[config.mk]
export PLATFORM = ihp-sg13g2
export DESIGN_NAME = fwd_bypass_net_flat
export DESIGN_NICKNAME = d
export VERILOG_FILES = /design/src/rtl/fwd_bypass_net_if.sv /design/src/rtl/fwd_bypass_net.sv /design/src/flat_wrapper.sv
export SDC_FILE = /design/constraint.sdc
export NUM_CORES = 1
export LEC_CHECK = 0
export BUFFER_PORTS_ARGS = -buffer_cell sg13g2_buf_2
export CAP_MARGIN = 0
export CORE_MARGIN = 30
export CORE_UTILIZATION = 52
export CTS_BUF_LIST = sg13g2_buf_4 sg13g2_buf_8
export DETAILED_ROUTE_END_ITERATION = 12
export PLACE_DENSITY = 0.84
export SYNTH_ARGS = -nofsm -noshare
export SYNTH_HDL_FRONTEND = slang
export SYNTH_SLANG_ARGS = --single-unit
[constraint.sdc]
create_clock -name clk -period 4.4 [get_ports clk]
set_clock_uncertainty 0.05 [all_clocks]
set_input_delay 0.44 -clock clk [delete_from_list [all_inputs] [get_ports clk]]
set_output_delay 0.44 -clock clk [all_outputs]
set_load 0.03 [all_outputs]
[src/rtl/fwd_bypass_net_if.sv]
// Decode/execute operand bus plus producer-stage and long-op scoreboard inputs of the bypass network.
// master drives decode and stage information; slave returns operands, stall and stall count.
interface fwd_bypass_net_if #(
    parameter int DW   = 64,
    parameter int AW   = 5,
    parameter int NRP  = 2,
    parameter int NSTG = 3,
    parameter int CNTW = 32
);
    logic                i_re;
    logic [NRP-1:0]      i_rd_en;
    logic [NRP*AW-1:0]   i_operand_addr;
    logic [NRP*DW-1:0]   i_rf_operand;
    logic [NRP*DW-1:0]   o_operand;
    logic                o_stall;
    logic [NSTG-1:0]     stg_rf_we;
    logic [NSTG*AW-1:0]  stg_rd;
    logic [NSTG-1:0]     stg_op_load;
    logic [NSTG-1:0]     stg_mem_vld;
    logic [NSTG*DW-1:0]  stg_rd_dat;
    logic [NSTG*DW-1:0]  stg_mem_dat;
    logic                lop_issue;
    logic [AW-1:0]       lop_issue_rd;
    logic                lop_done;
    logic [AW-1:0]       lop_done_rd;
    logic [CNTW-1:0]     o_stall_cnt;

    modport master (
        output i_re, i_rd_en, i_operand_addr, i_rf_operand,
        output stg_rf_we, stg_rd, stg_op_load, stg_mem_vld, stg_rd_dat, stg_mem_dat,
        output lop_issue, lop_issue_rd, lop_done, lop_done_rd,
        input  o_operand, o_stall, o_stall_cnt
    );

    modport slave (
        input  i_re, i_rd_en, i_operand_addr, i_rf_operand,
        input  stg_rf_we, stg_rd, stg_op_load, stg_mem_vld, stg_rd_dat, stg_mem_dat,
        input  lop_issue, lop_issue_rd, lop_done, lop_done_rd,
        output o_operand, o_stall, o_stall_cnt
    );
endinterface

[src/rtl/fwd_bypass_net.sv]
// Operand bypass network: youngest-stage forwarding plus load-use and long-op scoreboard stalls.
// Latency: forward captured in decode cycle N, operand presented in cycle N+1; stall is same-cycle.
// Backpressure: o_stall holds decode; capture only happens on i_re with no stall, otherwise state holds.
module fwd_bypass_net #(
    parameter int DW   = 64,
    parameter int AW   = 5,
    parameter int NRP  = 2,
    parameter int NSTG = 3,
    parameter int CNTW = 32
) (
    input logic              clk,
    input logic              rst,
    fwd_bypass_net_if.slave  bus
);
    localparam int NREG = 2 ** AW;

    logic [NREG-1:0] pend;
    logic [AW-1:0]   src      [NRP];
    logic [NRP-1:0]  hit_any;
    logic [NRP-1:0]  stall_lu;
    logic [NRP-1:0]  stall_sb;
    logic [DW-1:0]   win_dat  [NRP];
    logic [NRP-1:0]  fwd_hit_r;
    logic [DW-1:0]   fwd_dat_r[NRP];
    logic [CNTW-1:0] stall_cnt;
    logic            stall;
    logic            capture;

    always_comb begin
        for (int p = 0; p < NRP; p++) begin
            src[p] = bus.i_operand_addr[p*AW +: AW];
        end
    end

    // Walk oldest to youngest so the lowest-numbered matching stage is the final winner.
    always_comb begin
        for (int p = 0; p < NRP; p++) begin
            hit_any[p]  = 1'b0;
            win_dat[p]  = '0;
            stall_lu[p] = 1'b0;
            for (int s = NSTG - 1; s >= 0; s--) begin
                if (bus.i_rd_en[p] && bus.stg_rf_we[s] && (src[p] != '0) &&
                    (src[p] == bus.stg_rd[s*AW +: AW])) begin
                    hit_any[p]  = 1'b1;
                    win_dat[p]  = bus.stg_op_load[s] ? bus.stg_mem_dat[s*DW +: DW]
                                                     : bus.stg_rd_dat[s*DW +: DW];
                    stall_lu[p] = bus.stg_op_load[s] & ~bus.stg_mem_vld[s];
                end
            end
            stall_sb[p] = bus.i_rd_en[p] & pend[src[p]];
        end
    end

    assign stall   = |{stall_lu, stall_sb};
    assign capture = bus.i_re & ~stall;

    always_ff @(posedge clk or posedge rst) begin
        if (rst) begin
            fwd_hit_r <= '0;
            for (int p = 0; p < NRP; p++) begin
                fwd_dat_r[p] <= '0;
            end
        end else if (capture) begin
            fwd_hit_r <= hit_any;
            for (int p = 0; p < NRP; p++) begin
                fwd_dat_r[p] <= win_dat[p];
            end
        end
    end

    // Issue is applied after done so a same-register issue/done pair leaves the bit set.
    always_ff @(posedge clk or posedge rst) begin
        if (rst) begin
            pend <= '0;
        end else begin
            if (bus.lop_done) begin
                pend[bus.lop_done_rd] <= 1'b0;
            end
            if (bus.lop_issue && (bus.lop_issue_rd != '0)) begin
                pend[bus.lop_issue_rd] <= 1'b1;
            end
        end
    end

    always_ff @(posedge clk or posedge rst) begin
        if (rst) begin
            stall_cnt <= '0;
        end else if (stall && (stall_cnt != '1)) begin
            stall_cnt <= stall_cnt + {{(CNTW-1){1'b0}}, 1'b1};
        end
    end

    always_comb begin
        bus.o_operand = '0;
        for (int p = 0; p < NRP; p++) begin
            bus.o_operand[p*DW +: DW] = fwd_hit_r[p] ? fwd_dat_r[p] : bus.i_rf_operand[p*DW +: DW];
        end
    end

    assign bus.o_stall     = stall;
    assign bus.o_stall_cnt = stall_cnt;
endmodule

[src/flat_wrapper.sv]
// flat-port wrapper written by rule: the top's interface ports become plain ports
module fwd_bypass_net_flat 
#(
    parameter int DW   = 64,
    parameter int AW   = 5,
    parameter int NRP  = 2,
    parameter int NSTG = 3,
    parameter int CNTW = 32
)
  (clk, rst, bus_i_re, bus_i_rd_en, bus_i_operand_addr, bus_i_rf_operand, bus_stg_rf_we, bus_stg_rd, bus_stg_op_load, bus_stg_mem_vld, bus_stg_rd_dat, bus_stg_mem_dat, bus_lop_issue, bus_lop_issue_rd, bus_lop_done, bus_lop_done_rd, bus_o_operand, bus_o_stall, bus_o_stall_cnt);
  fwd_bypass_net_if #(.DW(DW), .AW(AW), .NRP(NRP), .NSTG(NSTG), .CNTW(CNTW)) bus_i ();
  input logic clk;
  input logic rst;
  input wire logic [$bits(bus_i.i_re)-1:0] bus_i_re;
  input wire logic [$bits(bus_i.i_rd_en)-1:0] bus_i_rd_en;
  input wire logic [$bits(bus_i.i_operand_addr)-1:0] bus_i_operand_addr;
  input wire logic [$bits(bus_i.i_rf_operand)-1:0] bus_i_rf_operand;
  input wire logic [$bits(bus_i.stg_rf_we)-1:0] bus_stg_rf_we;
  input wire logic [$bits(bus_i.stg_rd)-1:0] bus_stg_rd;
  input wire logic [$bits(bus_i.stg_op_load)-1:0] bus_stg_op_load;
  input wire logic [$bits(bus_i.stg_mem_vld)-1:0] bus_stg_mem_vld;
  input wire logic [$bits(bus_i.stg_rd_dat)-1:0] bus_stg_rd_dat;
  input wire logic [$bits(bus_i.stg_mem_dat)-1:0] bus_stg_mem_dat;
  input wire logic [$bits(bus_i.lop_issue)-1:0] bus_lop_issue;
  input wire logic [$bits(bus_i.lop_issue_rd)-1:0] bus_lop_issue_rd;
  input wire logic [$bits(bus_i.lop_done)-1:0] bus_lop_done;
  input wire logic [$bits(bus_i.lop_done_rd)-1:0] bus_lop_done_rd;
  output wire logic [$bits(bus_i.o_operand)-1:0] bus_o_operand;
  output wire logic [$bits(bus_i.o_stall)-1:0] bus_o_stall;
  output wire logic [$bits(bus_i.o_stall_cnt)-1:0] bus_o_stall_cnt;
  assign bus_i.i_re = bus_i_re;
  assign bus_i.i_rd_en = bus_i_rd_en;
  assign bus_i.i_operand_addr = bus_i_operand_addr;
  assign bus_i.i_rf_operand = bus_i_rf_operand;
  assign bus_i.stg_rf_we = bus_stg_rf_we;
  assign bus_i.stg_rd = bus_stg_rd;
  assign bus_i.stg_op_load = bus_stg_op_load;
  assign bus_i.stg_mem_vld = bus_stg_mem_vld;
  assign bus_i.stg_rd_dat = bus_stg_rd_dat;
  assign bus_i.stg_mem_dat = bus_stg_mem_dat;
  assign bus_i.lop_issue = bus_lop_issue;
  assign bus_i.lop_issue_rd = bus_lop_issue_rd;
  assign bus_i.lop_done = bus_lop_done;
  assign bus_i.lop_done_rd = bus_lop_done_rd;
  assign bus_o_operand = bus_i.o_operand;
  assign bus_o_stall = bus_i.o_stall;
  assign bus_o_stall_cnt = bus_i.o_stall_cnt;
  fwd_bypass_net #(.DW(DW), .AW(AW), .NRP(NRP), .NSTG(NSTG), .CNTW(CNTW)) u_core (.clk(clk), .rst(rst), .bus(bus_i));
endmodule
**Word-level counts from Yosys, hierarchy flattened**

Index checks and enable logic that the tools add are counted.

- Bitwise logic cells: 13
- Equality and inequality tests: 7
- Add/sub/neg operators: 1
- Mux-type cells: 33
- Reduce and logical (&&, ||, !) cells: 26
- Order comparisons: 6

Operators by type and width:

| cell | number |
|---|---|
| $mux 64 | 11 |
| $mux 32 | 2 |
| $add 32x1->32 const B | 1 |
| $and 32x32->32 | 1 |
| $ne 32x32->1 const B | 1 |
| $not 32->32 | 1 |
| $or 32x32->32 | 1 |
| $eq 5x5->1 | 6 |
| $lt 5x6->1 const B | 4 |
| $logic_and 1x1->1 | 22 |
| $mux 1 | 16 |
| $reduce_bool 5->1 | 3 |
| $bmux 1 s5 | 2 |
| $demux 1 s5 | 2 |
| $ge 5x1->1 const B | 2 |
| $and 1x1->1 | 6 |
| $not 1->1 | 4 |
| $reduce_or 4->1 | 1 |

- Register bits: 194
- Output and inout bits: 161
- Input port bits: 563
- Word-level logic and storage cells: 91

**Logic depth before layout (Yosys ltp)**

- Depth in word-level cells: 9
- Mapped depth: 15
- Gate-level depth less buffers: 9

**Worst setup path after synthesis**

OpenSTA, ideal clock, no wires.

- Kind: input -> output
- Start: input port bus_i_operand_addr[6]
- End: output port bus_o_stall
- Buffers on the path: 4
- Path slack: 2.278 ns
- Required time: 3.910 ns
- Stages on the path: 11
- Arrival: 1.632 ns
- Cell sequence: buf_4 buf_4 xnor2_1 nand3_1 nor3_1 mux2_1 a221oi_1 and2_1 buf_2 inv_2 buf_4

- Cells in the longest elaborated chain, start to end: 7
- Elaborated cells between the ends (all ways): 17
- Those cells by class: 3 x eq/ne; 5 x mux; 1 x bitwise; 8 x reduce/logical

RTL lines:

| what | line | source |
|---|---|---|
| from (decl) | flat_wrapper.sv:16 | `input wire logic [$bits(bus_i.i_operand_addr)-1:0] bus_i_operand_addr;` |
| branches (longest 6 deep; another with $bmux 1 s5) | -- |  |
| $reduce_or 4->1 * | fwd_bypass_net.sv:54 | `assign stall = \|{stall_lu, stall_sb};` |
| to (decl) | flat_wrapper.sv:29 | `output wire logic [$bits(bus_i.o_stall)-1:0] bus_o_stall;` |

Every way passes the cells marked *. The select of a mux whose other input is x is not followed.

**Worst setup path after layout**

- Start: input port bus_i_operand_addr[8]
- End: register u_core.fwd_dat_r[94] (netlist name)

- Cells in the longest elaborated chain, start to end: 9
- Elaborated cells between the ends (all ways): 19
- Those cells by class: 3 x eq/ne; 5 x mux; 3 x bitwise; 8 x reduce/logical

RTL lines:

| what | line | source |
|---|---|---|
| branches (longest 6 deep; another with $bmux 1 s5) | -- |  |
| $reduce_or 4->1 * | fwd_bypass_net.sv:54 |  |
| $not 1->1 * | fwd_bypass_net.sv:55 | `assign capture = bus.i_re & ~stall;` |
| $and 1x1->1 * | fwd_bypass_net.sv:55 |  |
| to (signal, indexed assignment) | fwd_bypass_net.sv:66 | `fwd_dat_r[p] <= win_dat[p];` |
| to (decl) | fwd_bypass_net.sv:24 | `logic [DW-1:0] fwd_dat_r[NRP];` |

Marked as above.
A chain may end at the register's enable or synchronous reset.

==> run summary <==
commonest non-fill, non-tap cell in the layout - buf_2
Longest Clk Path Bufs - 3
utilization after layout - 0.664
hold path start - u_core.bus.o_stall_cnt[24]$_DFFE_PP0P_
run status - complete, but fails checks
fmax - 338 MHz
pwr/cell area - 142 nW/um^2
min Tclk post-route - 2.96 ns
Setup WS post-layout - 1.44 ns
Die Wd - 291 um
largest net degree at the start of global routing - 17
RR Startpoint - u_core.pend[21]$_DFF_PP0_
worst vdd ir - 5.22 mV
WP data arrival - 3.10 ns
TNS Setup - 0 ns
max-fanout violation count - 1
syn_area_per_cell - 16.3 sq um
drt wl/cell - 41.5 um
later-pin clock latency in the skew report - 0.31 ns
CTS Sinks - 194
register area share after synthesis - 0.342
H-tree Lvls - 5
antenna violations before repair - 0
flop-to-flop setup slack - 2.14 ns
Final nets - 3080
Clock Tree Root - buf_8
Startpoint Class - primary input
Overflow after GRT - 0
# Post-CTS Setup Buffers - 0
RePlAce Congestion - 0.663
Tcrit/Tclk final - 0.673
final hold violations - 0
dpl ws - 1.12 ns
layout cell share with drive strength beyond 1 - 0.311
worst hold path type - flop to flop
Final Setup Violations - 0
GRT Total Usage - 0.153
multi-input logic area - 16400 sq um
first drt pass iteration count - 5
PortBufs - 723
most frequent cells in the layout - buf_2 (726), mux2_1 (435), buf_1 (217)
Initial Utilization - 0.522
hold_buf cts - 0
Synth Net Count - 2270
RSZ-0062 raised after global routing - false
Die Height - 291 um
Fill cells - 2594
Ant. Diodes - 0
Final ANT Viol Nets - 0
r2r worst-path depth - 11
clk slew on worst S/H paths - 0.03 ns
Final Max Tran Viols - 0
Post-CTS Resized - 0
Slew @ Worst Pin - 0.781 ns
Avg Vias per Cell - 6.72
Die Area - 84800 sq um
crit end category - flop
Top Ports - 724
routed wire length - 105000 um
synth warn - 1
DR iter-0 viols - 1596
Post-Synthesis Cells - 1707
vias in the first global route - 16300
FP Rows - 61
distinct cell type count after synthesis - 37
violated checks - max-fanout violations
drt drc - 0
Num CTS Buffers - 49
first-pass GRT wire length - 142000 um
hold path depth - 1
max cap viols - 0
Tap Cells - 0
static leakage - 1370 nW
RR Endpoint - u_core.fwd_dat_r[28]$_DFFE_PP0P_
core area - 53200 sq um
hold path endpoint - u_core.bus.o_stall_cnt[24]$_DFFE_PP0P_
critical setup path kind - primary input to flop
mapped cell area - 27800 sq um
Crit Path Max Fanout - 8
CTS tree - done
Reg area - 9500 sq um
Layout area overhead - 27.2%
Rel. slew slack - 0.688
Worst EP required - 4.54 ns
total number of vias - 16900
dpl hpwl - 91200 um
#FFs+latches synth - 194
final cells by class:
class                           count  share of cell area
Inverter                           29             0.00452
Sequential cell                   194               0.269
Clock buffer                       49              0.0327
Clock inverter                      2            0.000308
Timing Repair Buffer              943               0.231
Multi-Input combinational cell   1300               0.463
sequential cells by signal, indices dropped and copies added, names as in the netlist:
register	count
u_core.pend	32
u_core.fwd_hit_r	2
u_core.bus.o_stall_cnt	32
u_core.fwd_dat_r	128
worst max-delay path by stage:
stage                          startpoint                                     to  slack, ns  cells after the start
finish              bus_i_operand_addr[8]       u_core.fwd_dat_r[94]$_DFFE_PP0P_       1.44                     13
global route        bus_i_operand_addr[8]       u_core.fwd_dat_r[94]$_DFFE_PP0P_       1.28                     13
CTS                 bus_i_operand_addr[8]       u_core.fwd_dat_r[94]$_DFFE_PP0P_       1.46                     13
detailed placement  bus_i_operand_addr[8]       u_core.fwd_dat_r[94]$_DFFE_PP0P_       1.12                     13
global placement    bus_i_operand_addr[8]      u_core.fwd_dat_r[104]$_DFFE_PP0P_       1.26                     13
floorplan                             rst  u_core.bus.o_stall_cnt[0]$_DFFE_PP0P_       0.41                      1
per-stage QoR:
step                instance area [sq um]  hold slack, ns  instances  total power, mW
CTS                                 35300           0.249       2517             5.00
detailed placement                  34200           0.238       2466             3.66
floorplan                           27800           0.213       1707             3.29
global placement                    34200           0.232       2466             3.63
finish                              35300           0.249       2517             5.01
global route                        35300           0.262       2517             5.14
routing by layer:
layer | track usage | wire, um
Metal2 | 0.366 | 49600
Metal3 | 0.244 | 46500
Metal4 | 0.0152 | 8240
Metal5 | 0.000444 | 266
report_power, final:
part | switching (mW) | total [mW] | internal [mW]
logic | 0.525 | 1.02 | 0.499
registers | 0.0849 | 2.64 | 2.55
clock network | 0.524 | 1.34 | 0.818
total | 1.13 | 5.01 | 3.87
synthesized netlist by cell type:
master,n,share of area
o21ai_1,130,0.042
xor2_1,8,0.0042
nor2b_1,61,0.020
or4_1,2,0.0010
buf_8,16,0.014
a21o_1,3,0.0014
nand2_2,1,0.00039
or3_1,6,0.0027
nand2_1,73,0.019
nand3_1,46,0.015
nand4_1,25,0.0098
buf_4,13,0.0068
and3_1,21,0.0096
a221oi_1,2,0.0010
xnor2_1,47,0.025
buf_16,1,0.0016
nor3_2,1,0.00059
nor2_1,106,0.028
or2_1,1,0.00033
buf_2,19,0.0062
buf_1,135,0.035
and3_2,1,0.00046
and2_1,7,0.0023
and4_1,4,0.0021
nand3b_1,5,0.0023
mux2_1,435,0.28
a21oi_1,172,0.056
nand2b_1,14,0.0046
a21oi_2,1,0.00052
inv_1,28,0.0055
nor3_1,53,0.017
nor4_2,2,0.0016
nor4_1,3,0.0012
a22oi_1,61,0.024
inv_2,1,0.00026
mux4_1,9,0.012
dfrbpq_1,194,0.34
logic make-up after synthesis:
family | after synthesis | share of synthesized area
multiplexers | 444 | 0.296
AND/OR/NAND/NOR | 432 | 0.138
AO/OA/AOI/OAI | 369 | 0.125
buffers and inverters | 213 | 0.0692
flip-flops | 194 | 0.342
XOR/XNOR | 55 | 0.0287
critical path, cell delays in order:
cell and delay [ns]:
buf_2 0.09, buf_1 0.14, xnor2_1 0.12, nand4_1 0.13
nor3_1 0.54, mux2_1 0.28, a221oi_1 0.14, and2_1 0.20
nand2_2 0.17, buf_1 0.22, buf_1 0.22, buf_1 0.21
mux2_1 0.18
No activity file was read; power rests on OpenSTA's default activity.
